This run uses the IHP SG13G2 PDK with a modified .lib file. The gates' delay, capacitance and power values were changed, so the results differ from those of the original IHP SG13G2. The other PDK files (.lef, .gds, wire RC) are unchanged.

## src/rtl/axi_rd_arbiter.sv

```systemverilog
// Round-robin read arbiter sharing one AXI master AR/R channel between the
// ICache and DCache refill engines, one whole burst per grant.
module axi_rd_arbiter #(
    parameter int         BURST_LEN = 1,
    parameter logic [3:0] IC_ID     = 4'd0,
    parameter logic [3:0] DC_ID     = 4'd1
) (
    input  logic        clock,
    input  logic        rst_n,
    input  logic        ic_arvalid,
    output logic        ic_arready,
    input  logic [31:0] ic_araddr,
    output logic        ic_rvalid,
    input  logic        ic_rready,
    input  logic        dc_arvalid,
    output logic        dc_arready,
    input  logic [31:0] dc_araddr,
    output logic        dc_rvalid,
    input  logic        dc_rready,
    output logic [63:0] rdata,
    output logic [1:0]  rresp,
    output logic        rlast,
    output logic        m_arvalid,
    input  logic        m_arready,
    output logic [31:0] m_araddr,
    output logic [3:0]  m_arid,
    output logic [7:0]  m_arlen,
    output logic [2:0]  m_arsize,
    output logic [1:0]  m_arburst,
    input  logic        m_rvalid,
    output logic        m_rready,
    input  logic [63:0] m_rdata,
    input  logic [1:0]  m_rresp,
    input  logic        m_rlast,
    input  logic [3:0]  m_rid
);

    typedef enum logic [1:0] {IDLE, ADDR, DATA} state_e;

    state_e      state_q, state_d;
    logic        grant_q, grant_d;          // 0 = ICache, 1 = DCache
    logic        last_grant_q, last_grant_d;
    logic [31:0] addr_q, addr_d;

    // Beats are steered by the grant register alone, so the returned id is ignored.
    logic unused_rid;
    assign unused_rid = ^m_rid;

    assign m_araddr  = addr_q;
    assign m_arlen   = 8'(BURST_LEN);
    assign m_arsize  = 3'b011;
    assign m_arburst = 2'b01;

    always_ff @(posedge clock or negedge rst_n) begin
        if (!rst_n) begin
            state_q      <= IDLE;
            grant_q      <= 1'b0;
            last_grant_q <= 1'b0;
            addr_q       <= '0;
        end else begin
            state_q      <= state_d;
            grant_q      <= grant_d;
            last_grant_q <= last_grant_d;
            addr_q       <= addr_d;
        end
    end

    always_comb begin
        state_d      = state_q;
        grant_d      = grant_q;
        last_grant_d = last_grant_q;
        addr_d       = addr_q;
        m_arvalid    = 1'b0;
        m_arid       = '0;
        ic_arready   = 1'b0;
        dc_arready   = 1'b0;
        m_rready     = 1'b0;
        ic_rvalid    = 1'b0;
        dc_rvalid    = 1'b0;
        rdata        = '0;
        rresp        = '0;
        rlast        = 1'b0;

        case (state_q)
            IDLE: begin
                if (ic_arvalid || dc_arvalid) begin
                    // On a tie the requester that did not win last time goes first.
                    grant_d = dc_arvalid && (!ic_arvalid || !last_grant_q);
                    addr_d  = grant_d ? dc_araddr : ic_araddr;
                    state_d = ADDR;
                end
            end
            ADDR: begin
                m_arvalid  = 1'b1;
                m_arid     = grant_q ? DC_ID : IC_ID;
                ic_arready = !grant_q && m_arready;
                dc_arready = grant_q && m_arready;
                if (m_arready) begin
                    state_d      = DATA;
                    last_grant_d = grant_q;
                end
            end
            DATA: begin
                m_rready  = grant_q ? dc_rready : ic_rready;
                ic_rvalid = !grant_q && m_rvalid;
                dc_rvalid = grant_q && m_rvalid;
                rdata     = m_rdata;
                rresp     = m_rresp;
                rlast     = m_rlast;
                if (m_rvalid && m_rready && m_rlast) state_d = IDLE;
            end
            default: state_d = IDLE;
        endcase
    end

endmodule

```

## config.mk

```make
export PLATFORM = ihp-sg13g2
export DESIGN_NAME = axi_rd_arbiter
export DESIGN_NICKNAME = d
export VERILOG_FILES = /design/src/rtl/axi_rd_arbiter.sv
export SDC_FILE = /design/constraint.sdc
export NUM_CORES = 1
export LEC_CHECK = 0
export BUFFER_PORTS_ARGS = -buffer_cell sg13g2_buf_2
export CORE_ASPECT_RATIO = 1.1
export CORE_MARGIN = 20
export CORE_UTILIZATION = 41
export DETAILED_ROUTE_END_ITERATION = 7
export GPL_TIMING_DRIVEN = 0
export LIB_FILES = /design/modified/sg13g2_stdcell_typ_1p20V_25C.lib
export PLACE_DENSITY = 0.83
export SYNTH_ARGS = -nofsm -noshare
export SYNTH_HDL_FRONTEND = slang
export SYNTH_SLANG_ARGS = --single-unit
```

## constraint.sdc

```tcl
create_clock -name clock -period 1.02 [get_ports clock]
set_clock_uncertainty 0.15 [all_clocks]
set_input_delay 0.102 -clock clock [delete_from_list [all_inputs] [get_ports clock]]
set_output_delay 0.102 -clock clock [all_outputs]
set_load 0.02 [all_outputs]
```

## ihp-sg13g2_excerpts/config.mk

```make
# Excerpt of ihp-sg13g2/config.mk
# A value set with ?= is a default, which the design's own settings replace.
export DONT_USE_CELLS += \
sg13g2_lgcp_1 \
sg13g2_sighold \
sg13g2_slgcp_1 \
sg13g2_dfrbp_2
export MIN_ROUTING_LAYER    ?= Metal2
export MAX_ROUTING_LAYER    ?= Metal5
```

## ihp-sg13g2_excerpts/tech.lef

```lef
# Excerpt of ihp-sg13g2/lef/sg13g2_tech.lef
LAYER Metal2
  TYPE ROUTING ;
  DIRECTION VERTICAL ;
  PITCH 0.48 ;
  WIDTH 0.20 ;
END Metal2
LAYER Metal3
  TYPE ROUTING ;
  DIRECTION HORIZONTAL ;
  PITCH 0.42 ;
  WIDTH 0.20 ;
END Metal3
LAYER Metal4
  TYPE ROUTING ;
  DIRECTION VERTICAL ;
  PITCH 0.48 ;
  WIDTH 0.20 ;
END Metal4
LAYER Metal5
  TYPE ROUTING ;
  DIRECTION HORIZONTAL ;
  PITCH 0.42 ;
  WIDTH 0.20 ;
END Metal5
# Excerpt of ihp-sg13g2/lef/sg13g2_stdcell.lef
SITE CoreSite
  CLASS CORE ;
  SIZE 0.48 BY 3.78 ;
END CoreSite
```

## ihp-sg13g2_excerpts/setRC.tcl

```tcl
# Excerpt of ihp-sg13g2/setRC.tcl
# kohm/um and pF/um, for estimates until the routed wires are extracted.
set_layer_rc -layer Metal2 -resistance 2.53519E-03 -capacitance 1.69121E-04
set_layer_rc -layer Metal3 -resistance 1.54329E-03 -capacitance 1.82832E-04
set_layer_rc -layer Metal4 -resistance 6.31424E-04 -capacitance 1.66454E-04
set_layer_rc -layer Metal5 -resistance 6.84051E-04 -capacitance 8.57431E-05
set_wire_rc -signal -resistance 2.07259E-03 -capacitance 1.73072E-04
set_wire_rc -clock -resistance 2.48603E-03 -capacitance 1.44812E-04
```

## ihp-sg13g2_excerpts/modified/cells.lib

```liberty
/* modified .lib: these are not the original PDK's values */
/* Excerpt of the modified library that the flow read. Cells: for some kinds of gate, the type with
   the most instances after synthesis of the first run. It also covers part of the worst setup path
   after layout of the first run. Some of that path's arcs have their delay table, with only the
   index points near the path's slews and loads. The other tables are samples, cut to their first
   index points. Everything else is left out. */
/* /design/modified/sg13g2_stdcell_typ_1p20V_25C.lib (modified) */
library (sg13g2_stdcell_typ_1p20V_25C) {
  delay_model : table_lookup;
  capacitive_load_unit (1,pf);
  leakage_power_unit : "1pW";
  time_unit : "1ns";
  voltage_unit : "1V";
  nom_voltage : 1.2;
  power_lut_template (POWER_7x7ds1) {
    variable_1 : input_transition_time;
    variable_2 : total_output_net_capacitance;
  }
  lu_table_template (TIMING_DELAY_7x7ds1) {
    variable_1 : input_net_transition;
    variable_2 : total_output_net_capacitance;
  }
  power_lut_template (passive_POWER_7x1ds1) {
    variable_1 : input_transition_time;
  }
  cell (sg13g2_a221oi_1) {
    area : 14.5152;
    cell_leakage_power : 236.784;
    pin (Y) {
      direction : "output";
      function : "!((A1*A2)+(B1*B2)+C1)";
      timing () {
        related_pin : "A1";
        timing_sense : negative_unate;
        timing_type : combinational;
        cell_rise (TIMING_DELAY_7x7ds1) {
          index_1 ("0.0186, 0.0966, 0.174");
          index_2 ("0.001, 0.0234, 0.039");
          values ( \
            "0.109994, 0.316571, 0.458269", \
            "0.139191, 0.347934, 0.489984", \
            "0.159455, 0.371576, 0.513928" \
          );
        }
      }
      internal_power () {
        related_pin : "C1";
        rise_power (POWER_7x7ds1) {
          index_1 ("0.0186, 0.0966, 0.174");
          index_2 ("0.001, 0.0234");
          values ( \
            "0.00478053, 0.00518135", \
            "0.00459673, 0.00487479", \
            "0.00476939, 0.00488114" \
          );
        }
      }
    }
    pin (A1) {
      direction : "input";
      capacitance : 0.00287755;
      rise_capacitance : 0.00285301;
      fall_capacitance : 0.00290209;
    }
    pin (A2) {
      direction : "input";
      capacitance : 0.0029124;
      rise_capacitance : 0.00295924;
      fall_capacitance : 0.00286556;
    }
    pin (B1) {
      direction : "input";
      capacitance : 0.00283679;
      rise_capacitance : 0.00282872;
      fall_capacitance : 0.00284486;
    }
    pin (B2) {
      direction : "input";
      capacitance : 0.00292997;
      rise_capacitance : 0.00299269;
      fall_capacitance : 0.00286726;
    }
    pin (C1) {
      direction : "input";
      capacitance : 0.00277022;
      rise_capacitance : 0.00284537;
      fall_capacitance : 0.00269508;
    }
  }
  cell (sg13g2_and2_1) {
    area : 9.072;
    cell_leakage_power : 209.167;
    pin (X) {
      direction : "output";
      function : "(A*B)";
      timing () {
        related_pin : "A";
        timing_sense : positive_unate;
        timing_type : combinational;
        cell_rise (TIMING_DELAY_7x7ds1) {
          index_1 ("0.0186, 0.0966, 0.174");
          index_2 ("0.001, 0.0234, 0.039");
          values ( \
            "0.0656345, 0.133731, 0.176997", \
            "0.0975023, 0.166563, 0.209753", \
            "0.118415, 0.188293, 0.231708" \
          );
        }
      }
      internal_power () {
        related_pin : "B";
        rise_power (POWER_7x7ds1) {
          index_1 ("0.0186, 0.0966");
          index_2 ("0.001, 0.0234, 0.039");
          values ( \
            "0.0147006, 0.0154578, 0.0154622", \
            "0.0142368, 0.0149146, 0.0150958" \
          );
        }
      }
    }
    pin (A) {
      direction : "input";
      capacitance : 0.00172894;
      rise_capacitance : 0.00173017;
      fall_capacitance : 0.0017277;
    }
    pin (B) {
      direction : "input";
      capacitance : 0.00172456;
      rise_capacitance : 0.00176086;
      fall_capacitance : 0.00168826;
    }
  }
  cell (sg13g2_buf_1) {
    area : 7.2576;
    cell_leakage_power : 82.7377;
    pin (X) {
      direction : "output";
      function : "A";
    }
    pin (A) {
      direction : "input";
      capacitance : 0.00205968;
      rise_capacitance : 0.00208638;
      fall_capacitance : 0.00203299;
    }
  }
  cell (sg13g2_buf_16) {
    area : 45.36;
    pin (X) {
      direction : "output";
      function : "A";
      timing () {
        related_pin : "A";
        timing_sense : positive_unate;
        timing_type : combinational;
        cell_rise (TIMING_DELAY_7x7ds1) {
          index_1 ("0.0186, 0.0966, 0.174");
          index_2 ("0.001, 0.3744, 0.624");
          values ( \
            "0.0430966, 0.100055, 0.133982", \
            "0.0720797, 0.129958, 0.163813", \
            "0.09088, 0.15031, 0.184015" \
          );
        }
      }
    }
    pin (A) {
      direction : "input";
      capacitance : 0.0155154;
      rise_capacitance : 0.0157756;
      fall_capacitance : 0.0152552;
    }
  }
  cell (sg13g2_buf_2) {
    area : 9.072;
    pin (X) {
      direction : "output";
      function : "A";
      timing () {
        related_pin : "A";
        timing_sense : positive_unate;
        timing_type : combinational;
        cell_rise (TIMING_DELAY_7x7ds1) {
          index_1 ("0.0186, 0.0966");
          index_2 ("0.001, 0.0468, 0.078");
          values ( \
            "0.0431726, 0.0971755, 0.130875", \
            "0.0720015, 0.126837, 0.160499" \
          );
        }
      }
    }
    pin (A) {
      direction : "input";
      capacitance : 0.00238353;
      rise_capacitance : 0.00242333;
      fall_capacitance : 0.00234372;
    }
  }
  cell (sg13g2_dfrbpq_1) {
    area : 48.9888;
    cell_leakage_power : 515.621;
    pin (Q) {
      direction : "output";
      function : "IQ";
    }
    pin (CLK) {
      direction : "input";
      capacitance : 0.00216035;
      rise_capacitance : 0.00231609;
      fall_capacitance : 0.00197865;
      internal_power () {
        rise_power (passive_POWER_7x1ds1) {
          index_1 ("0.0186, 0.0966, 0.174");
          values ( \
            "0.0127038, 0.0122596, 0.0122899" \
          );
        }
      }
    }
    pin (D) {
      direction : "input";
      capacitance : 0.0011073;
      rise_capacitance : 0.00109943;
      fall_capacitance : 0.00111518;
    }
    pin (RESET_B) {
      direction : "input";
      capacitance : 0.00396759;
      rise_capacitance : 0.00397534;
      fall_capacitance : 0.00396114;
    }
    ff (IQ,IQN) {
      clear : "RESET_B'";
      clocked_on : "CLK";
      next_state : "D";
    }
  }
  cell (sg13g2_dfrbpq_2) {
    area : 50.8032;
    pin (Q) {
      direction : "output";
      function : "IQ";
      timing () {
        related_pin : "CLK";
        timing_sense : non_unate;
        timing_type : rising_edge;
        cell_rise (TIMING_DELAY_7x7ds1) {
          index_1 ("0.0186, 0.0966");
          index_2 ("0.001, 0.0468");
          values ( \
            "0.167479, 0.239245", \
            "0.205028, 0.276785" \
          );
        }
      }
    }
    pin (CLK) {
      direction : "input";
      capacitance : 0.00216767;
      rise_capacitance : 0.00232367;
      fall_capacitance : 0.00198565;
    }
    pin (D) {
      direction : "input";
      capacitance : 0.00111016;
      rise_capacitance : 0.0011024;
      fall_capacitance : 0.00111793;
    }
    pin (RESET_B) {
      direction : "input";
      capacitance : 0.00400196;
      rise_capacitance : 0.00401004;
      fall_capacitance : 0.00399523;
    }
    ff (IQ,IQN) {
      clear : "RESET_B'";
      clocked_on : "CLK";
      next_state : "D";
    }
  }
  cell (sg13g2_inv_1) {
    area : 5.4432;
    cell_leakage_power : 105.215;
    pin (Y) {
      direction : "output";
      function : "!(A)";
      timing () {
        related_pin : "A";
        timing_sense : negative_unate;
        timing_type : combinational;
        cell_rise (TIMING_DELAY_7x7ds1) {
          index_1 ("0.0186, 0.0966, 0.174");
          index_2 ("0.001, 0.0234");
          values ( \
            "0.0232381, 0.0959335", \
            "0.0450117, 0.143938", \
            "0.055889, 0.181964" \
          );
        }
      }
    }
    pin (A) {
      direction : "input";
      capacitance : 0.00206456;
      rise_capacitance : 0.00210182;
      fall_capacitance : 0.00202731;
    }
  }
  cell (sg13g2_mux2_1) {
    area : 18.144;
    cell_leakage_power : 251.266;
    pin (X) {
      direction : "output";
      function : "(!S*A0)+(S*A1)";
      timing () {
        related_pin : "A0";
        timing_sense : positive_unate;
        timing_type : combinational;
        cell_rise (TIMING_DELAY_7x7ds1) {
          index_1 ("0.0186, 0.0966");
          index_2 ("0.001, 0.0234, 0.039");
          values ( \
            "0.0730967, 0.138437, 0.179507", \
            "0.105955, 0.171603, 0.212762" \
          );
        }
      }
    }
    pin (A0) {
      direction : "input";
      capacitance : 0.00216883;
      rise_capacitance : 0.00220195;
      fall_capacitance : 0.0021357;
    }
    pin (A1) {
      direction : "input";
      capacitance : 0.00225;
      rise_capacitance : 0.00228298;
      fall_capacitance : 0.00221701;
    }
    pin (S) {
      direction : "input";
      capacitance : 0.00393924;
      rise_capacitance : 0.00397534;
      fall_capacitance : 0.00390314;
    }
  }
  cell (sg13g2_nand2_1) {
    area : 7.2576;
    cell_leakage_power : 75.5584;
    pin (Y) {
      direction : "output";
      function : "!(A*B)";
      timing () {
        related_pin : "A";
        timing_sense : negative_unate;
        timing_type : combinational;
        cell_rise (TIMING_DELAY_7x7ds1) {
          index_1 ("0.0186, 0.0966");
          index_2 ("0.001, 0.0234");
          values ( \
            "0.01772, 0.067751", \
            "0.0340904, 0.10102" \
          );
        }
      }
    }
    pin (A) {
      direction : "input";
      capacitance : 0.00268391;
      rise_capacitance : 0.00272271;
      fall_capacitance : 0.00264512;
    }
    pin (B) {
      direction : "input";
      capacitance : 0.00276965;
      rise_capacitance : 0.00287931;
      fall_capacitance : 0.00265999;
    }
  }
  cell (sg13g2_nor2b_2) {
    area : 12.7008;
    pin (Y) {
      direction : "output";
      function : "!(A+!B_N)";
      timing () {
        related_pin : "B_N";
        timing_sense : positive_unate;
        timing_type : combinational;
        cell_rise (TIMING_DELAY_7x7ds1) {
          index_1 ("0.0186, 0.0966");
          index_2 ("0.001, 0.0468");
          values ( \
            "0.0958399, 0.261058", \
            "0.142232, 0.307595" \
          );
        }
      }
    }
    pin (A) {
      direction : "input";
      capacitance : 0.00374329;
      rise_capacitance : 0.00384647;
      fall_capacitance : 0.00364012;
    }
    pin (B_N) {
      direction : "input";
      capacitance : 0.00176911;
      rise_capacitance : 0.00179851;
      fall_capacitance : 0.00173971;
    }
  }
  cell (sg13g2_nor3_1) {
    area : 9.072;
    cell_leakage_power : 138.823;
    pin (Y) {
      direction : "output";
      function : "!(A+B+C)";
    }
    pin (A) {
      direction : "input";
      capacitance : 0.00198725;
      rise_capacitance : 0.00196029;
      fall_capacitance : 0.0020142;
    }
    pin (B) {
      direction : "input";
      capacitance : 0.00199469;
      rise_capacitance : 0.00198835;
      fall_capacitance : 0.00200104;
    }
    pin (C) {
      direction : "input";
      capacitance : 0.00191318;
      rise_capacitance : 0.00196428;
      fall_capacitance : 0.00186208;
    }
  }
  cell (sg13g2_o21ai_1) {
    area : 9.072;
    cell_leakage_power : 149.435;
    pin (Y) {
      direction : "output";
      function : "!((A1+A2)*B1)";
      timing () {
        related_pin : "A1";
        timing_sense : negative_unate;
        timing_type : combinational;
        cell_rise (TIMING_DELAY_7x7ds1) {
          index_1 ("0.0186, 0.0966");
          index_2 ("0.001, 0.0234");
          values ( \
            "0.0675099, 0.225863", \
            "0.0963018, 0.258592" \
          );
        }
      }
    }
    pin (A1) {
      direction : "input";
      capacitance : 0.00300068;
      rise_capacitance : 0.00308312;
      fall_capacitance : 0.00291824;
    }
    pin (A2) {
      direction : "input";
      capacitance : 0.00297313;
      rise_capacitance : 0.00313951;
      fall_capacitance : 0.00280676;
    }
    pin (B1) {
      direction : "input";
      capacitance : 0.00285657;
      rise_capacitance : 0.00293666;
      fall_capacitance : 0.00277648;
    }
  }
  cell (sg13g2_or2_1) {
    area : 9.072;
    cell_leakage_power : 120.64;
    pin (X) {
      direction : "output";
      function : "(A+B)";
      timing () {
        related_pin : "A";
        timing_sense : positive_unate;
        timing_type : combinational;
        cell_rise (TIMING_DELAY_7x7ds1) {
          index_1 ("0.0186, 0.0966, 0.174");
          index_2 ("0.001, 0.0234");
          values ( \
            "0.0698947, 0.151703", \
            "0.115978, 0.198435", \
            "0.145696, 0.229231" \
          );
        }
      }
    }
    pin (A) {
      direction : "input";
      capacitance : 0.001975;
      rise_capacitance : 0.00196744;
      fall_capacitance : 0.00198255;
    }
    pin (B) {
      direction : "input";
      capacitance : 0.0018377;
      rise_capacitance : 0.00187917;
      fall_capacitance : 0.00179622;
    }
  }
  cell (sg13g2_tiehi) {
    area : 7.2576;
    cell_leakage_power : 64.4534;
    pin (L_HI) {
      direction : "output";
      function : "1";
    }
  }
}
```

The following results are with the modified .lib, not the original.
# Word level (Yosys, flattened, before mapping)
# Cells that the tools add are included.
dict set report totals {
  elab_cells 42
  register_bits 36
  inputBits 143
  output_inout_bits 122
}
dict set report op_classes {
  reduce_logical 16
  n_mux 17
  eq_ne 5
}
# cell count
set op_table {}
lappend op_table {{$mux 64} 1}
lappend op_table {{$mux 32} 1}
lappend op_table {{$mux 1} 10}
lappend op_table {{$mux 2} 4}
lappend op_table {{$logic_and 1x1->1} 7}
lappend op_table {{$ne 2x2->1 const B} 3}
lappend op_table {{$pmux 2 s3} 1}
lappend op_table {{$reduce_and 2->1} 2}
lappend op_table {{$logic_not 1->1} 3}
lappend op_table {{$reduce_and 3->1} 1}
lappend op_table {{$eq 2x1->1 const B} 1}
lappend op_table {{$eq 2x2->1 const B} 1}
lappend op_table {{$logic_not 2->1} 1}
lappend op_table {{$logic_or 1x1->1} 2}

# Depth between registers and ports, before layout
# Gate-level depths: netlist of the first run.
dict set report depth {
  depth_word 5
  ltp_mapped 6
  mapped_depth_nobuf 3
}

# Least setup slack after synthesis of the first run
# OpenSTA, ideal clock, no wires.
dict set report synth_path {
  path_kind {register -> register}
  startpoint {reg state_q[0]}
  endpoint {reg last_grant_q}
  path_stages_with_launch 4
  n_path_buf 0
  setup_slack_ps 62
  arrival_ps 692
  synth_period_minus_slack_ps 958
  setup_time_ps 116
  required_time_ps 754
  cell_sequence {dfrbpq_1 nor2b_2 and3_1 a21o_1}
}
dict set report synth_via {
  elab_chain_len 2
}
# item line_no
set synth_lines {}
lappend synth_lines {{start: declaration} 40} ;# state_e state_q, state_d;
lappend synth_lines {{start signal: assignment} 61} ;# state_q <= state_d;
lappend synth_lines {{$eq 2x1->1} 84} ;# case (state_q)
lappend synth_lines {{$reduce_and 2->1 (no line)} -}
lappend synth_lines {{end signal: assignment} 63} ;# last_grant_q <= last_grant_d;
lappend synth_lines {{end: declaration} 42} ;# logic last_grant_q, last_grant_d;
# Every way passes these cells.
# A chain may end at the register's enable or synchronous reset.

# Worst setup path after layout of the first run
dict set report layout_path {
  startpoint {reg state_q[1]}
  endpoint {out rdata[52]}
}
dict set report layout_via {
  elab_chain_len 2
}
# item line_no
set layout_lines {}
lappend layout_lines {{$eq 2x2->1} 84}
lappend layout_lines {{$mux 64} 84}
lappend layout_lines {{end: declaration} 20} ;# output logic [63:0] rdata,
# Every way passes these cells.

# Cells and area after synthesis of the first run, for the excerpt's cell types
# lib_cell count area_um2
set synth_cell_usage {}
lappend synth_cell_usage {and2_1 102 925.3}
lappend synth_cell_usage {buf_1 45 326.6}
lappend synth_cell_usage {dfrbpq_1 36 1763.6}
lappend synth_cell_usage {inv_1 35 190.5}
lappend synth_cell_usage {o21ai_1 34 308.4}
lappend synth_cell_usage {a221oi_1 32 464.5}
lappend synth_cell_usage {buf_16 3 136.1}
lappend synth_cell_usage {buf_2 2 18.1}
lappend synth_cell_usage {nor3_1 2 18.1}
lappend synth_cell_usage {nand2_1 2 14.5}
lappend synth_cell_usage {mux2_1 1 18.1}
lappend synth_cell_usage {nor2b_2 1 12.7}
lappend synth_cell_usage {or2_1 1 9.1}
lappend synth_cell_usage {tiehi 1 7.3}
lappend synth_cell_usage {{other types (10)} 45 501.4}
lappend synth_cell_usage {total 342 4714.4}

# Slew, load and delay along the final worst setup path of the first run
# Extracted parasitics: loads include the wires, and delays are computed at the effective capacitance, not at the whole load.
dict set report layout_path_start {
  path_kind {register -> output}
  launch_clk_at_ns 0.1626
}
# lib_cell arc edges wire_delay_in_ns in_slew_ns fanout load_pF arc_delay_ns
set layout_path_arcs {}
lappend layout_path_arcs {dfrbpq_2 CLK->Q rise->rise 0.0000 0.0298 2 0.0075 0.1831}
lappend layout_path_arcs {nor2b_2 B_N->Y rise->rise 0.0000 0.0305 1 0.0067 0.1233}
lappend layout_path_arcs {buf_2 A->X rise->rise 0.0001 0.0576 2 0.0229 0.0834}
lappend layout_path_arcs {buf_8 A->X rise->rise 0.0003 0.0440 2 0.0205 0.0584}
lappend layout_path_arcs {buf_16 A->X rise->rise 0.0002 0.0189 6 0.0378 0.0487}
lappend layout_path_arcs {buf_16 A->X rise->rise 0.0004 0.0177 3 0.0332 0.0475}
lappend layout_path_arcs {buf_16 A->X rise->rise 0.0007 0.0168 8 0.0329 0.0472}
lappend layout_path_arcs {and2_1 A->X rise->rise 0.0002 0.0168 1 0.0123 0.0992}
lappend layout_path_arcs {buf_2 A->X rise->rise 0.0002 0.0603 1 0.0280 0.0902}
dict set report layout_path_end {
  arrival_ns 0.9466
  required_time_ns 0.7680
  setup_slack_ns -0.1786
}

The following results are with the modified .lib, not the original.
==> results.sh, run 1 <==
export IMPL_grt_usage_pct=14.0
export IMPL_die_w_um=142
export IMPL_regArea_mm2=0.00177
export IMPL_drv_slew=0
export IMPL_drt_iter0_drc=406
export IMPL_synth_cell_types=24
export IMPL_powerDensity_mw_per_mm2=1150
export IMPL_synthXorXnorAreaFrac_pct=0
export IMPL_drive_gt1_share_pct=46.9
export IMPL_worstPathMaxFanout=8
export IMPL_setup_viol=107
export IMPL_place_inst=637
export IMPL_seq_area_frac_synth_pct=37.4
export IMPL_holdCritPathClass="in2reg"
export IMPL_yosysWarnings=1
export IMPL_whs_ps=70.7
export IMPL_drv_fanout=0
export IMPL_drt_vias_per_instance=6.15
export IMPL_fillers=342
export IMPL_final_area_mm2=0.00967
export IMPL_synth_compound_area_share_pct=24.6
export IMPL_arrival_ps=950
export IMPL_place_area_mm2=0.00730
export IMPL_report_final_hold_viol_count=0
export IMPL_clockBufferDepth=2
export IMPL_pin_count=265
export IMPL_grt_antenna_before_repair=0
export IMPL_wl_metal2_um=11600
export IMPL_start_util_pct=42.3
export IMPL_syn_cell_area_mm2=0.00472
export IMPL_synth_top_area_share_pct=37.4
export IMPL_port_buffers=244
export IMPL_fin_crit_ps=1200
export IMPL_grt_pass1_wl_um=32500
export IMPL_cts_buffers=9
export IMPL_htree_levels=3
export IMPL_root_buffer="buf_4"
export IMPL_layout_setup_ws_ps=-179
export IMPL_p_total_mw=11.1
export IMPL_rsz0062_at_grt="true"
export IMPL_startpoint_type="register"
export IMPL_cp_required_ps=770
export IMPL_drtAntennaViolNets=0
export IMPL_relSlewSlack_pct=92.1
export IMPL_place_ws_ps=-184
export IMPL_clock_latency_ps=160
export IMPL_synth_cells=342
export IMPL_n_tap_cell=0
export IMPL_fin_util_pct=86.6
export IMPL_dp_hpwl_um=17200
export IMPL_r2r_slack_ps=-130
export IMPL_violations="setup timing"
export IMPL_cts_clk_slew_worst_paths_ps=30
export IMPL_synthSimpleGateAreaFrac_pct=22.1
export IMPL_fin_crit_sh_pct=118
export IMPL_nNetsFinal=849
export IMPL_path_cells="nor2b_2 > buf_2 > buf_8 > buf_16 > buf_16 > buf_16 > and2_1 > buf_2"
export IMPL_die_h_um=152
export IMPL_slowest_stage="dfrbpq_2"
export IMPL_synth_avg_cell_area_um2=13.8
export IMPL_synth_largest_area_cell="dfrbpq_1"
export IMPL_grt_pass1_vias=3821
export IMPL_dieArea_mm2=0.0217
export IMPL_p_leak_nw=222
export IMPL_cts_sinks=36
export IMPL_vdd_drop_max_v=0.0105
export IMPL_first_pass_iters=5
export IMPL_layout_area_overhead_vs_synth_pct=105
export IMPL_final_setup_tns_ps=-12180
export IMPL_gp_congestion=0.643
export IMPL_rows=29
export IMPL_wl_um=25600
export IMPL_coreArea_mm2=0.0112
export IMPL_drc=0
export IMPL_cpMostUsedCell="buf_16"
export IMPL_critPathMaxStageDelay_ps=180
export IMPL_dr_wl_metal4_um=2410
export IMPL_grt_start_max_net_pins=9
export IMPL_grt_overflow=0
export IMPL_worst_pin_slew_ps=199
export IMPL_synth_comb_area_leader="compound AO/OA/AOI/OAI gates"
export IMPL_synth_seq_cells=36
export IMPL_routedWlPerCell_um=36.2
export IMPL_status="finished, violations left"
export IMPL_synthTopCellsByArea="dfrbpq_1, and2_1, a221oi_1, a22oi_1, buf_1"
export IMPL_max_freq_mhz=834
export IMPL_route_metal3_wl_um=11500
export IMPL_vias=4356
export IMPL_end_kind="output port"
export IMPL_maxCapViolCount=0
export IMPL_synthMuxAreaShare_pct=0.385
export IMPL_fin_cells=708
export IMPL_tritoncts="done"
export IMPL_timing_worst_setup_path_type="reg2out"
export IMPL_multiInputGateArea_mm2=0.00227
export IMPL_insertedDiodeCount=0
## path summary, 6_finish.rpt
kind / from / to / cells after the start
max in group asynchronous: rst_n / m_araddr[10]$_DFFE_PN0P_ / 4
max reg2reg: state_q[1]$_DFFE_PN0P_ / m_araddr[3]$_DFFE_PN0P_ / 9
min reg2reg: m_araddr[4]$_DFFE_PN0P_ / m_araddr[4]$_DFFE_PN0P_ / 2
max: state_q[1]$_DFFE_PN0P_ / rdata[52] / 8
min: m_rvalid / state_q[1]$_DFFE_PN0P_ / 3
min in group asynchronous: rst_n / state_q[1]$_DFFE_PN0P_ / 2
## cells in the final DEF, fill, tap and decap left out, drive strengths merged
cell type	Yosys	routed
buf	52	370
and2	102	102
inv	36	36
dfrbpq	36	36
o21ai	34	34
dlygate4sd3	0	34
a221oi	32	32
a22oi	32	32
tielo	1	12
tiehi	1	4
a21o	3	3
and3	3	3
nor2b	2	2
nand2	2	2
nor3	2	2
mux2	1	1
nand2b	1	1
nor2	1	1
or2	1	1
## registers in the layout, summed over array words and instances (netlist names)
register      count
grant_q           1
last_grant_q      1
m_araddr         32
state_q           2
## worst max-delay path: cells and delay by family, from the launching register on
kind,cells,cell delay [ps]
buffers and inverters,6,380
AND/OR/NAND/NOR,2,220
flip-flops,1,180
## layer usage
metal	up-vias	global-route usage [%]	share of wire (%)
Metal3	368	21.4	45
Metal1	1903	-	-
Metal2	2075	34.6	45
Metal4	10	1.66	9.4
Metal5	-	0	0.27
## cell families after synthesis
| logic type | after synthesis |
|---|---|
| buffers and inverters | 88 |
| muxes | 1 |
| other | 2 |
| DFF | 36 |
| and+or+nand+nor | 114 |
| AOI/OAI and AO/OA | 101 |
## synthesized netlist by cell type (all sizes together)
library cell	instances
or2	1
and2	102
a22oi	32
tiehi	1
buf	52
o21ai	34
inv	36
and3	3
a221oi	32
nor2	1
nand2	2
nor2b	2
tielo	1
dfrbpq	36
nand2b	1
a21o	3
nor3	2
mux2	1
## power by group
part	internal, mW	total [mW]	switching (mW)
Combinational	4.06	6.83	2.77
Clock	0.430	0.736	0.306
Sequential	3.29	3.53	0.243
## area by class of cell
class | count | area share [%]
multi-input cells | 216 | 23.5
flip-flops and latches | 36 | 18.3
tie cells | 16 | 1.20
repair buffers | 344 | 46.5
clock buffers | 13 | 1.73
plain buffers | 47 | 6.76
inverters | 36 | 2.05
## repair_timing
item	in CTS	in global routing
gates resized for setup	106	44
hold buffers	34	0
setup buffers	25	5
setup endpoints to repair	98	107
pin swaps	84	17
endpoints found under the hold margin	35	0
No activity file was read; power rests on OpenSTA's default activity.
==> inputs of run 2 (changes only) <==
--- a/config.mk
+++ b/config.mk
@@ -13,6 +13,7 @@
 export GPL_TIMING_DRIVEN = 0
 export LIB_FILES = /design/modified/sg13g2_stdcell_typ_1p20V_25C.lib
 export PLACE_DENSITY = 0.83
+export REMOVE_ABC_BUFFERS = 1
 export SYNTH_ARGS = -nofsm -noshare
 export SYNTH_HDL_FRONTEND = slang
 export SYNTH_SLANG_ARGS = --single-unit
The following results are with the modified .lib, not the original.
==> run 2 against run 1 <==
Net effect:
- wire length fell by 5.4%
- setup slack improved by 14 ps
- the run still ends with setup timing unresolved
- global-route usage fell by 0.68 points
- clock power rose by 1%
- power rose by 1.1%
- core utilization fell by 1.6 points
- sequential power barely moved
- register-to-register slack got worse by 30 ps
==> results.sh, run 2 (synthesized netlist as in run 1, its figures left out) <==
export IMPL_drt_iter0_drc=462
export IMPL_grt_overflow=0
export IMPL_layout_area_overhead_vs_synth_pct=101
export IMPL_whs_ps=62.7
export IMPL_layout_common_cells="buf_2, and2_1, buf_8, buf_1, inv_1"
export IMPL_p_leak_nw=231
export IMPL_layout_commonest_cell="buf_2"
export IMPL_die_w_um=142
export IMPL_relSlewSlack_pct=91.7
export IMPL_p_sw_share_pct=29.4
export IMPL_crit_family="buffers and inverters"
export IMPL_drc=0
export IMPL_tritoncts="done"
export IMPL_n_tap_cell=0
export IMPL_cts_clk_slew_worst_paths_ps=30
export IMPL_timing_worst_setup_path_type="reg2reg"
export IMPL_critPathMaxStageDelay_ps=180
export IMPL_root_buffer="buf_4"
export IMPL_dp_hpwl_um=16800
export IMPL_end_kind="register"
export IMPL_route_metal3_wl_um=11500
export IMPL_grt_usage_pct=13.3
export IMPL_violations="setup timing"
export IMPL_die_h_um=152
export IMPL_setup_viol=108
export IMPL_worstPathMaxFanout=5
export IMPL_powerDensity_mw_per_mm2=1180
export IMPL_routedWlPerCell_um=35.3
export IMPL_dieArea_mm2=0.0217
export IMPL_grt_pass1_wl_um=31400
export IMPL_dr_wl_metal4_um=2010
export IMPL_rows=29
export IMPL_cts_buffers=9
export IMPL_gp_congestion=0.617
export IMPL_grt_start_max_net_pins=9
export IMPL_path_cells="buf_1 > or2_1 > buf_8 > buf_16 > a21o_1 > buf_8 > buf_16 > buf_1 > a22oi_1"
export IMPL_arrival_ps=1060
export IMPL_fin_crit_sh_pct=116
export IMPL_drtAntennaViolNets=0
export IMPL_drive_gt1_share_pct=47.4
export IMPL_htree_levels=3
export IMPL_insertedDiodeCount=0
export IMPL_report_final_hold_viol_count=0
export IMPL_status="finished, violations left"
export IMPL_clockBufferDepth=2
export IMPL_first_pass_iters=4
export IMPL_path_buf_inv=6
export IMPL_vdd_drop_max_v=0.0143
export IMPL_fin_crit_ps=1180
export IMPL_worst_pin_slew_ps=209
export IMPL_intPower_mw=7.93
export IMPL_layout_setup_ws_ps=-164
export IMPL_power_share_sequential_pct=31.3
export IMPL_fin_util_pct=85.0
export IMPL_clock_latency_ps=160
export IMPL_start_util_pct=42.3
export IMPL_maxCapViolCount=0
export IMPL_grt_antenna_before_repair=0
export IMPL_drv_fanout=0
export IMPL_slowest_stage="dfrbpq_2"
export IMPL_nNetsFinal=827
export IMPL_wl_metal2_um=10700
export IMPL_cts_sinks=36
export IMPL_wl_um=24200
export IMPL_power_frac_clock_pct=6.6
export IMPL_largest_register_ffs=32
export IMPL_vias=4112
export IMPL_final_setup_tns_ps=-11180
export IMPL_combPwrFrac_pct=62.0
export IMPL_cp_required_ps=900
export IMPL_port_buffers=244
export IMPL_startpoint_type="register"
export IMPL_coreArea_mm2=0.0112
export IMPL_pin_count=265
export IMPL_drt_vias_per_instance=5.99
export IMPL_rsz0062_at_grt="true"
export IMPL_max_freq_mhz=844
export IMPL_holdCritPathClass="in2reg"
export IMPL_switching_power_mw=3.30
export IMPL_drv_slew=0
export IMPL_grt_pass1_vias=3814
-- run 2: cell types whose count changed in the layout (fill, tap and decap cells not counted), moves of 2 or more --
cell    before  now
and2_2      17    7
buf_1       65   40
buf_2      219  226
and2_1      85   95
buf_4       16   14
buf_8       51   49
-- run 2: stage by stage --
| step | cells | setup WS, ps | instance area, um2 | power [mW] |
|---|---|---|---|---|
| after floorplan | 304 | -726 | 4300 | 5.68 |
| after global placement | 548 | -1130 | 6510 | 7.24 |
| after detailed placement | 607 | -798 | 6940 | 7.48 |
| after CTS | 677 | -116 | 8550 | 9.76 |
| after global routing | 686 | -208 | 9490 | 11.6 |
| final | 686 | -164 | 9490 | 11.2 |
-- run 2: routing by layer --
layer	track usage, %	part of all wire [%]	vias up
Metal1	-	-	1862
Metal2	32.0	44	1966
Metal3	21.4	48	278
Metal4	1.22	8.3	6
Metal5	0	0.095	-
-- run 2: power groups by stage --
stage	registers (mW)	clock network (mW)	logic [mW]
final	3.52	0.746	6.96
after global routing	3.56	0.810	7.27
after CTS	3.50	0.749	5.52
after detailed placement	3.49	0	3.99
after global placement	3.49	0	3.75
after floorplan	3.82	0	1.87
-- run 2: final timing paths --
| kind | from | to | slack (ps) | depth (start not counted) |
|---|---|---|---|---|
| worst max-delay path | state_q[1]$_DFFE_PN0P_ | m_araddr[21]$_DFFE_PN0P_ | -160 | 9 |
| worst min-delay path | m_rvalid | state_q[1]$_DFFE_PN0P_ | 60 | 3 |
| worst max register to register | state_q[1]$_DFFE_PN0P_ | m_araddr[21]$_DFFE_PN0P_ | -160 | 9 |
| worst min register to register | m_araddr[28]$_DFFE_PN0P_ | m_araddr[28]$_DFFE_PN0P_ | 150 | 2 |
| max in group asynchronous | rst_n | m_araddr[6]$_DFFE_PN0P_ | 240 | 4 |
| min in group asynchronous | rst_n | m_araddr[9]$_DFFE_PN0P_ | 80 | 2 |
-- run 2: cell type report --
class	count	area, um2
Clock buffer	13	167
Fill cell	363	1670
Inverter	36	198
Multi-Input combinational cell	216	2260
Sequential cell	36	1770
Tie cell	16	116
Timing Repair Buffer	369	4980
-- run 2: repair_timing --
| item | in CTS | in global routing |
|---|---|---|
| setup buffers | 26 | 10 |
| hold endpoints to repair | 33 | 0 |
| hold buffers | 33 | 0 |
| resized for setup | 102 | 66 |
| pin swaps | 55 | 52 |
| setup endpoints to repair | 105 | 109 |
-- run 2: worst register-to-register path: cells and delay by family (launching register included) --
family / cells / stage delay (ps)
buffers and inverters: 6 / 370
and+or+nand+nor: 1 / 140
AOI/OAI and AO/OA: 2 / 210
DFF: 1 / 180
==> inputs of run 3 (changes only) <==
--- a/config.mk
+++ b/config.mk
@@ -6,13 +6,15 @@
 export NUM_CORES = 1
 export LEC_CHECK = 0
 export BUFFER_PORTS_ARGS = -buffer_cell sg13g2_buf_2
+export CELL_PAD_IN_SITES_DETAIL_PLACEMENT = 1
+export CELL_PAD_IN_SITES_GLOBAL_PLACEMENT = 1
 export CORE_ASPECT_RATIO = 1.1
 export CORE_MARGIN = 20
-export CORE_UTILIZATION = 41
+export CORE_UTILIZATION = 28
 export DETAILED_ROUTE_END_ITERATION = 7
 export GPL_TIMING_DRIVEN = 0
 export LIB_FILES = /design/modified/sg13g2_stdcell_typ_1p20V_25C.lib
-export PLACE_DENSITY = 0.83
+export PLACE_DENSITY_LB_ADDON = 0.1
 export REMOVE_ABC_BUFFERS = 1
 export SYNTH_ARGS = -nofsm -noshare
 export SYNTH_HDL_FRONTEND = slang
==> constraint.sdc (replaced) <==
create_clock -name clock -period 1.02 [get_ports clock]
set_clock_uncertainty 0.15 [all_clocks]
set_input_delay 0.204 -clock clock [delete_from_list [all_inputs] [get_ports clock]]
set_output_delay 0.204 -clock clock [all_outputs]
set_load 0.02 [all_outputs]
The following results are with the modified .lib, not the original.
==> run 3 against run 2 <==
Net effect:
- the run still ends with setup timing unresolved
- count of clock-buffer cells in the layout unchanged
- global-route usage decreased by 3.2 points
- power decreased by 7.1%
- highest routed layer is now Metal4
==> results.sh, run 3 (synthesized netlist as in run 1, its figures left out) <==
export IMPL_largest_register_ffs=32
export IMPL_pin_count=265
export IMPL_drt_iter0_drc=199
export IMPL_status="finished, violations left"
export IMPL_die_w_um=164
export IMPL_route_metal3_wl_um=11500
export IMPL_drtAntennaViolNets=0
export IMPL_path_cells="buf_2 > or2_1 > buf_8 > buf_16 > a21o_2 > buf_8 > buf_16 > a22oi_1"
export IMPL_p_leak_nw=536
export IMPL_drv_fanout=0
export IMPL_layout_commonest_cell="buf_2"
export IMPL_final_setup_tns_ps=-15180
export IMPL_die_h_um=176
export IMPL_path_buf_inv=5
export IMPL_drive_gt1_share_pct=50.8
export IMPL_drc=0
export IMPL_root_buffer="buf_4"
export IMPL_layout_common_cells="buf_2, and2_1, buf_8, inv_1, buf_1"
export IMPL_arrival_ps=1060
export IMPL_grt_pass1_wl_um=31700
export IMPL_fin_crit_ps=1190
export IMPL_crit_family="buffers and inverters"
export IMPL_p_total_mw=10.4
export IMPL_slowest_stage="dfrbpq_2"
export IMPL_drt_vias_per_instance=5.53
export IMPL_violations="setup timing"
export IMPL_tritoncts="done"
export IMPL_layout_setup_ws_ps=-166
export IMPL_drv_slew=0
export IMPL_cts_hold_buffers_added=0
export IMPL_wl_um=23300
export IMPL_relSlewSlack_pct=92.8
export IMPL_cp_required_ps=900
export IMPL_gp_congestion=0.573
export IMPL_max_freq_mhz=843
export IMPL_report_final_hold_viol_count=0
export IMPL_layout_area_overhead_vs_synth_pct=81.8
export IMPL_worstPathMaxFanout=8
export IMPL_timing_worst_setup_path_type="reg2reg"
export IMPL_fillers=1172
export IMPL_setup_viol=108
export IMPL_fin_cells=644
export IMPL_holdPathStages=2
export IMPL_rsz0062_at_grt="true"
export IMPL_insertedDiodeCount=0
export IMPL_coreArea_mm2=0.0163
export IMPL_cts_buffers=9
export IMPL_vias=3563
export IMPL_grt_usage_pct=10.2
export IMPL_htree_levels=3
export IMPL_holdCritPathClass="in2reg"
export IMPL_grt_overflow=0
export IMPL_dieArea_mm2=0.0288
export IMPL_cts_sinks=36
export IMPL_first_pass_iters=4
export IMPL_worst_pin_slew_ps=180
export IMPL_port_buffers=244
export IMPL_cts_clk_slew_worst_paths_ps=30
export IMPL_fin_crit_sh_pct=116
export IMPL_routedWlPerCell_um=36.1
export IMPL_rows=35
export IMPL_r2r_slack_ps=-170
export IMPL_grt_start_max_net_pins=9
export IMPL_start_util_pct=28.9
export IMPL_nNetsFinal=785
export IMPL_fin_util_pct=52.5
export IMPL_grt_antenna_before_repair=0
export IMPL_maxCapViolCount=0
export IMPL_dr_wl_metal4_um=360
export IMPL_wl_metal2_um=11400
export IMPL_critPathMaxStageDelay_ps=180
export IMPL_powerDensity_mw_per_mm2=1220
export IMPL_grt_pass1_vias=3689
export IMPL_place_inst=609
export IMPL_dp_hpwl_um=18400
export IMPL_end_kind="register"
export IMPL_n_tap_cell=0
export IMPL_rr_startpoint="state_q[1]$_DFFE_PN0P_"
export IMPL_min_to="state_q[0]$_DFFE_PN0P_"
export IMPL_clock_latency_ps=160
export IMPL_worstHoldStart="m_arready"
export IMPL_r2r_end="m_araddr[0]$_DFFE_PN0P_"
export IMPL_whs_ps=35.3
export IMPL_startpoint_type="register"
export IMPL_vdd_drop_max_v=0.0162
export IMPL_clockBufferDepth=2
export IMPL_reg2regPathDepth=8
## run 3: worst register-to-register path: cells and delay by family, from the launching register on
kind / cells / stage delay (ps)
simple gates: 1 / 150
compound gates: 2 / 250
buf+inv: 5 / 330
flops: 1 / 180
## run 3: cell type report
type,instances,area (um2),share of cell area (%)
clock buffer,13,167,1.95
inverter,36,198,2.31
tie,16,116,1.35
sequential,36,1770,20.6
timing repair buffer,327,4060,47.4
multi-input combinational,216,2260,26.4
## run 3: repair_timing
item,4_1_cts,5_1_grt
setup endpoints to repair,107,109
setup buffers,22,4
gates resized for setup,124,32
pin swaps,89,14
hold endpoints to repair,0,0
## run 3: how the worst max path moves through the flow
stage	to	slack, ps	cells after the start	from
final	m_araddr[0]$_DFFE_PN0P_	-170	8	state_q[1]$_DFFE_PN0P_
after global routing	m_araddr[11]$_DFFE_PN0P_	-220	8	state_q[1]$_DFFE_PN0P_
after CTS	rdata[11]	-160	6	state_q[1]$_DFFE_PN0P_
after detailed placement	m_araddr[4]$_DFFE_PN0P_	-650	10	dc_arvalid
after global placement	dc_rvalid	-1430	3	state_q[1]$_DFFE_PN0P_
after floorplan	dc_rvalid	-830	2	state_q[1]$_DFFE_PN0P_
## run 3: stage by stage
step	cell area (um2)	worst slack (ps)
final	8570	-166
after detailed placement	6950	-654
after global placement	6510	-1430
after floorplan	4300	-828
after CTS	8270	-163
after global routing	8570	-225
## run 3: power breakdown
| part | internal (mW) | total, mW | switching (mW) |
|---|---|---|---|
| logic | 3.60 | 6.18 | 2.58 |
| clock network | 0.430 | 0.746 | 0.316 |
| registers | 3.29 | 3.50 | 0.212 |
## run 3: routing by layer
metal	track usage, %	up-vias	part of all wire (%)
Metal4	0	0	1.5
Metal5	0	-	0
Metal3	17.0	80	50
Metal2	24.5	1709	49
Metal1	-	1774	-
